--- config.mk ---
export PLATFORM = asap7
export DESIGN_NAME = seg_scan_driver
export DESIGN_NICKNAME = d
export VERILOG_FILES = /design/src/rtl/seg_scan_driver.sv
export SDC_FILE = /design/constraint.sdc
export NUM_CORES = 1
export LEC_CHECK = 0
export ABC_CLOCK_PERIOD_IN_PS = 340
export BUFFER_PORTS_ARGS = -buffer_cell BUFx2_ASAP7_75t_R
export CAP_MARGIN = 15
export CORE_ASPECT_RATIO = 0.75
export CORE_MARGIN = 1.2
export CORE_UTILIZATION = 45
export CORNER = TC
export DETAILED_ROUTE_END_ITERATION = 16
export HOLD_SLACK_MARGIN = 2.0
export PLACE_DENSITY = 0.77
export SLEW_MARGIN = 20
export SYNTH_ARGS = -nofsm -noshare
export SYNTH_HDL_FRONTEND = slang
export SYNTH_SLANG_ARGS = --single-unit
--- constraint.sdc ---
# times in ps, capacitances in fF
create_clock -name clk -period 340 [get_ports clk]
set_input_delay 51 -clock clk [delete_from_list [all_inputs] [get_ports clk]]
set_output_delay 51 -clock clk [all_outputs]
set_load 1 [all_outputs]
--- src/rtl/seg_scan_driver.sv ---
// -----------------------------------------------------------------------------
// seg_scan_driver
//
// Time-multiplexed scan driver for an 8-digit seven-segment display. Holds a
// 32-bit hex value (eight nibbles) plus a per-digit blank mask and walks the
// digit positions p = 0..7, presenting each nibble and its anode-select code to
// the external hex-to-segment decoder. New values arrive over a valid/ready
// handshake and are only applied at a frame boundary so a frame never tears.
//
// Ports
//   clk         system clock
//   rst_n       synchronous active-low reset
//   load_valid  producer offers load_data / load_blank
//   load_ready  driver can accept a new value (pending slot empty)
//   load_data   hex value, nibble p = bits [4p+3:4p], p=0 rightmost digit
//   load_blank  bit p = 1 forces digit p dark
//   nibble      digit code to the decoder
//   sel         anode-select code, position p driven as 7-p
//   blank       1 = current digit must be dark
//   frame_done  one-cycle pulse while position 7 finishes its dwell
// -----------------------------------------------------------------------------
module seg_scan_driver #(
    parameter int TICK_DIV    = 100000,
    parameter bit SUPPRESS_LZ = 1'b1
) (
    input  logic        clk,
    input  logic        rst_n,
    input  logic        load_valid,
    output logic        load_ready,
    input  logic [31:0] load_data,
    input  logic [7:0]  load_blank,
    output logic [3:0]  nibble,
    output logic [2:0]  sel,
    output logic        blank,
    output logic        frame_done
);

    localparam int            CW = $clog2(TICK_DIV);
    localparam logic [CW-1:0] TC = CW'(TICK_DIV - 1);

    logic [CW-1:0] cnt_q, cnt_d;
    logic [2:0]    pos_q, pos_d;
    logic [31:0]   act_val_q, act_val_d;
    logic [7:0]    act_mask_q, act_mask_d;
    logic [31:0]   pend_val_q, pend_val_d;
    logic [7:0]    pend_mask_q, pend_mask_d;
    logic          pend_full_q, pend_full_d;
    logic [3:0]    nibble_q, nibble_d;
    logic [2:0]    sel_q, sel_d;
    logic          blank_q, blank_d;

    logic          wrap;
    logic          xfer;
    logic          frame_end;
    logic [7:0]    zero_tail;
    logic          tail_zero;

    assign wrap       = (cnt_q == TC);
    assign frame_end  = wrap && (pos_q == 3'd7);
    assign xfer       = load_valid && !pend_full_q;

    assign load_ready = !pend_full_q;
    assign frame_done = frame_end;
    assign nibble     = nibble_q;
    assign sel        = sel_q;
    assign blank      = blank_q;

    // zero_tail[p] = 1 when nibbles p..7 of the active value are all zero,
    // i.e. digit p is a leading zero.
    always_comb begin
        zero_tail = '0;
        tail_zero = 1'b1;
        for (int p = 7; p >= 0; p--) begin
            tail_zero    = tail_zero && (act_val_q[4*p +: 4] == 4'd0);
            zero_tail[p] = tail_zero;
        end
    end

    always_comb begin
        cnt_d       = wrap ? '0 : cnt_q + 1'b1;
        pos_d       = wrap ? pos_q + 3'd1 : pos_q;
        act_val_d   = act_val_q;
        act_mask_d  = act_mask_q;
        pend_val_d  = pend_val_q;
        pend_mask_d = pend_mask_q;
        pend_full_d = pend_full_q;

        if (frame_end) begin
            if (pend_full_q) begin
                act_val_d   = pend_val_q;
                act_mask_d  = pend_mask_q;
                pend_full_d = 1'b0;
            end else if (xfer) begin
                // Pending is empty and the boundary is now: skip the pending
                // slot so load_ready never drops.
                act_val_d  = load_data;
                act_mask_d = load_blank;
            end
        end else if (xfer) begin
            pend_val_d  = load_data;
            pend_mask_d = load_blank;
            pend_full_d = 1'b1;
        end
    end

    // Outputs follow pos_q with one cycle of latency; active value only
    // changes together with the p=7 -> 0 step, so each frame stays coherent.
    always_comb begin
        nibble_d = act_val_q[{pos_q, 2'b00} +: 4];
        sel_d    = 3'd7 - pos_q;
        blank_d  = act_mask_q[pos_q] ||
                   (SUPPRESS_LZ && (pos_q != 3'd0) && zero_tail[pos_q]);
    end

    always_ff @(posedge clk) begin
        if (!rst_n) begin
            cnt_q       <= '0;
            pos_q       <= 3'd0;
            act_val_q   <= '0;
            act_mask_q  <= '0;
            pend_val_q  <= '0;
            pend_mask_q <= '0;
            pend_full_q <= 1'b0;
            nibble_q    <= 4'd0;
            sel_q       <= 3'd7;
            blank_q     <= 1'b0;
        end else begin
            cnt_q       <= cnt_d;
            pos_q       <= pos_d;
            act_val_q   <= act_val_d;
            act_mask_q  <= act_mask_d;
            pend_val_q  <= pend_val_d;
            pend_mask_q <= pend_mask_d;
            pend_full_q <= pend_full_d;
            nibble_q    <= nibble_d;
            sel_q       <= sel_d;
            blank_q     <= blank_d;
        end
    end

endmodule

[Word level (Yosys, flattened, before mapping)]
Cells that the tools add are included.
Word-level totals
  bits of input ports: 43
  bits in registers: 109
  word-level logic and storage cells: 53
  output and inout bits: 10
Operators by class
  mux-type cells: 8
  $lt $le $gt $ge: 1
  reduce and logical (&&, ||, !) cells: 26
  bitwise logic cells: 2
  shift-type cells: 1
  add/sub/neg operators: 3
  equal/unequal tests: 2
Operators with widths (number)
  $mux W32: 2
  $logic_not A4 Y1: 8
  $shiftx A32 B6 Y4: 1
  $add A17 B1 Y17 const B: 1
  $eq A17 B17 Y1 const B: 1
  $mux W8: 2
  $logic_and A1 B1 Y1: 10
  $bmux W1 S3: 2
  $lt A3 B4 Y1 const B: 1
  $reduce_and A2 Y1: 2
  $reduce_or A2 Y1: 2
  $add A3 B1 Y3 const B: 1
  $eq A3 B3 Y1 const B: 1
  $reduce_bool A3 Y1: 1
  $sub A3 B3 Y3 const A: 1
  $mux W1: 2
  $not A1 Y1: 2
  $reduce_bool A2 Y1: 1
  $logic_not A1 Y1: 1
  $logic_or A1 B1 Y1: 1

[Logic depth before layout (Yosys ltp)]
  word-level depth: 12
  mapped depth: 7

[Worst setup path after synthesis]
OpenSTA, ideal clock, no wires.
  path type: register -> register
  from: reg cnt_q[0]
  to: reg pend_val_q[3]
  period minus slack after synthesis: 333.9 ps
  required time: 319.9 ps
  stages on the path, launching flop included: 8
  arrival time: 313.8 ps
  buffers on the path: 2
  setup slack: 6.1 ps
  path through: DFFHQNx1 -> OR5x1 -> BUFx6f -> OR4x1 -> OR4x2 -> NAND2x2 -> BUFx6f -> OA211x2
Between the ends
  word-level cells in the longest chain between the ends: 4
Ends and longest elaborated chain
  from (decl): RTL line 41  | logic [CW-1:0] cnt_q, cnt_d;
  from (signal assigned): RTL line 128  | cnt_q <= cnt_d;
  $eq A17 B17 Y1: RTL line 58  | assign wrap = (cnt_q == TC);
  $logic_and A1 B1 Y1: RTL line 59  | assign frame_end = wrap && (pos_q == 3'd7);
  $not A1 Y1 (no source line)
  $reduce_and A2 Y1 (no source line)
  to (signal assigned): RTL line 132  | pend_val_q <= pend_val_d;
  to (decl): RTL line 45  | logic [31:0] pend_val_q, pend_val_d;
Every way passes these cells.
A chain may end at the register's enable or synchronous reset.

[Worst setup path after layout]
  from: reg cnt_q[4]
  to: out frame_done
Between the ends
  word-level cells in the longest chain between the ends: 2
Ends and longest elaborated chain
  $eq A17 B17 Y1: RTL line 58
  $logic_and A1 B1 Y1: RTL line 59
  to (decl): RTL line 35  | output logic frame_done
Every way passes these cells.

==> results.py <==
metrics = {
    "power_and_ir_drop": {
        "finalPower_mw": 0.676,
        "p_leak_nw": 80.1,
        "vdd_drop_max_mv": 2.55,
        "power_density_nw_per_um2": 8020,
    },
    "synth": {
        "ys_ff_latch": 109,
        "yosys.area.top_type": "DFFHQNx1",
        "seq_area_frac_synth_pct": 40.5,
        "synth_cells": 646,
        "syn_area_sq_um": 78.5,
        "synth.area.top_cells": "DFFHQNx1 (40%), OA211x2 (15%), AO21x1 (9.2%)",
        "yosys_warnings": 1,
        "synth_top_area_share_pct": 40.5,
        "syn-mean-instance-area_sq_um": 0.122,
        "synth.distinct_cells": 24,
        "syn_nets": 689,
    },
    "worst_setup_path": {
        "cp_max_fo": 3,
        "cp-start-kind": "flop",
        "cp.arrival_ps": 282,
        "path_cells": "OR5x1 > BUFx3 > OR4x1 > NOR2x1 > BUFx2",
        "setup.worst_path.class": "flop to output port",
        "slowest_delay_ps": 60,
        "cp.required_ps": 289,
        "worst_setup_path_end_kind": "output port",
        "cp_slowest_cell": "DFFHQNx1",
    },
    "layout": {
        "seq_area_sq_um": 31.8,
        "final_cell_mix": "DFFHQNx1 (109), OA211x2 (103), INVx1 (96)",
        "fin_area_sq_um": 84.3,
        "utilization_pct": 50.2,
        "n_antenna_cell": 0,
        "final_common_cell": "DFFHQNx1",
        "fill_cells": 859,
        "layout.nets": 727,
        "drive_above_1_share_pct": 31.6,
        "multi_input_area_sq_um": 37.9,
        "synthToLayoutAreaGrowth_pct": 7.41,
        "stdcell_count": 771,
    },
    "worst_hold_path": {
        "min-delay-path-class": "input pin to flop",
    },
    "placement": {
        "io_buffers": 52,
        "place_inst": 749,
        "hpwl_um": 1060,
        "globalplace.congestion": 0.533,
        "detailedPlace.worstSlack_ps": 17.6,
        "place_area_sq_um": 82.3,
    },
    "sta": {
        "max-slew-margin-rel_pct": 59.7,
        "worstMarginPinSlew_ps": 129,
        "finalSetupViolCount": 0,
        "period_share_pct": 97.9,
        "fin_skew_ps": 5.70,
        "setup_ws_ps": 7.28,
        "slew_violations": 0,
        "fmax_mhz": 3010,
        "fin_setup_tns_ps": 0,
        "period_minus_slack_ps": 333,
        "holdWs_ps": 11.2,
        "finalHoldViolCount": 0,
    },
    "route": {
        "wl_m4_um": 153,
        "wl_m3_um": 691,
        "dr.pass1.iters": 4,
        "wl_per_cell_um": 1.98,
        "routed_wl_um": 1530,
        "vias": 5773,
        "antenna_left": 0,
        "vias_per_cell": 7.49,
        "drcViolationCount": 0,
        "drt-m2-wl_um": 649,
        "drtIter0Drc": 171,
    },
    "grt": {
        "grt_first_pass_wirelength_um": 2470,
        "grt.total_usage_pct": 7.57,
        "grt_max_degree": 86,
        "grt_pass1_vias": 5251,
        "overflow": 0,
    },
    "die": {
        "core_sq_um": 168,
        "dieWidth_um": 17.7,
        "ios": 53,
        "die_y_um": 13.8,
        "core.rowCount": 41,
        "initial_core_util_pct": 46.7,
        "dieArea_sq_um": 244,
    },
    "cts": {
        "cts_sinks": 109,
        "insertion_delay_ps": 68,
        "tritoncts": "built",
        "cts_buffers": 9,
        "clk_path_buf_depth": 2,
        "cts_root_buf": "BUFx4",
        "cts.reportedPaths.clkPinSlew_ps": 31,
        "cts_resized": 0,
        "htreeDepth": 3,
    },
    "job": {
        "maxCapViolations": 0,
    },
    "outcome": {
        "status": "completed",
    },
}
## per-layer routing
metal / part of all wire (%) / vias up / track usage [%]
M4: 10 / 33 / 2.42
M2: 42 / 3124 / 19.4
M7: 0 / - / 0
M1: - / 2295 / -
M6: 0 / 0 / 0
M3: 45 / 321 / 13.6
M5: 2.3 / 0 / 1.67
## cells by family (layout without fill, tap and decap cells)
| kind of cell | Yosys count | after routing | synth area share [%] |
|---|---|---|---|
| flops | 109 | 109 | 40.5 |
| xor+xnor | 5 | 5 | 1.02 |
| simple gates | 189 | 189 | 21.7 |
| buf+inv | 150 | 193 | 11.2 |
| compound gates | 193 | 193 | 25.6 |
## layout make-up
| type | instances | area share [%] |
|---|---|---|
| flip-flops and latches | 109 | 37.7 |
| repair buffers | 80 | 7.69 |
| well taps | 82 | 2.84 |
| clock buffers | 13 | 1.49 |
| multi-input cells | 387 | 45.0 |
| clock inverters | 3 | 0.294 |
| inverters | 97 | 5.05 |
## path summary, 6_finish.rpt
path	startpoint	end	slack (ps)	depth (start not counted)
max	cnt_q[4]	frame_done	7	5
min	load_data[21]	pend_val_q[21]	11	2
max reg2reg	cnt_q[4]	cnt_q[15]	9	7
min reg2reg	cnt_q[14]	cnt_q[14]	69	2
## cell usage after synthesis (all sizes together)
library cell	instances
DFFHQN	109
OA211	103
INV	97
AO21	83
NAND2	74
AND3	61
BUF	53
OR3	20
OR4	10
AND4	8
AND2	6
OAI21	5
XOR2	4
OR2	3
OR5	3
AND5	2
NOR2	2
OA21	2
XNOR2	1
## power by group
group / internal (mW) / switching [mW] / total (mW)
clock network: 0.0663 / 0.122 / 0.188
registers: 0.391 / 0.00841 / 0.399
logic: 0.0484 / 0.0408 / 0.0892
## timing repair
action | CTS | global route
setup buffers | 5 | 1
pin swaps | 1 | 0
hold buffers | 0 | 0
setup endpoints to repair | 1 | 1
cloned | 0 | 0
## sequential cells by signal, summed over array words and instances, names as in the netlist
signal       count
act_val_q       32
pend_val_q      32
cnt_q           17
act_mask_q       8
pend_mask_q      8
nibble           4
pos_q            3
sel              3
blank            1
pend_full_q      1
## critical path, delay by kind of cell (launching register included)
kind / cells / cell delay, ps
buf+inv: 2 / 44
flops: 1 / 60
simple gates: 3 / 109
No activity file was read; power rests on OpenSTA's default activity.
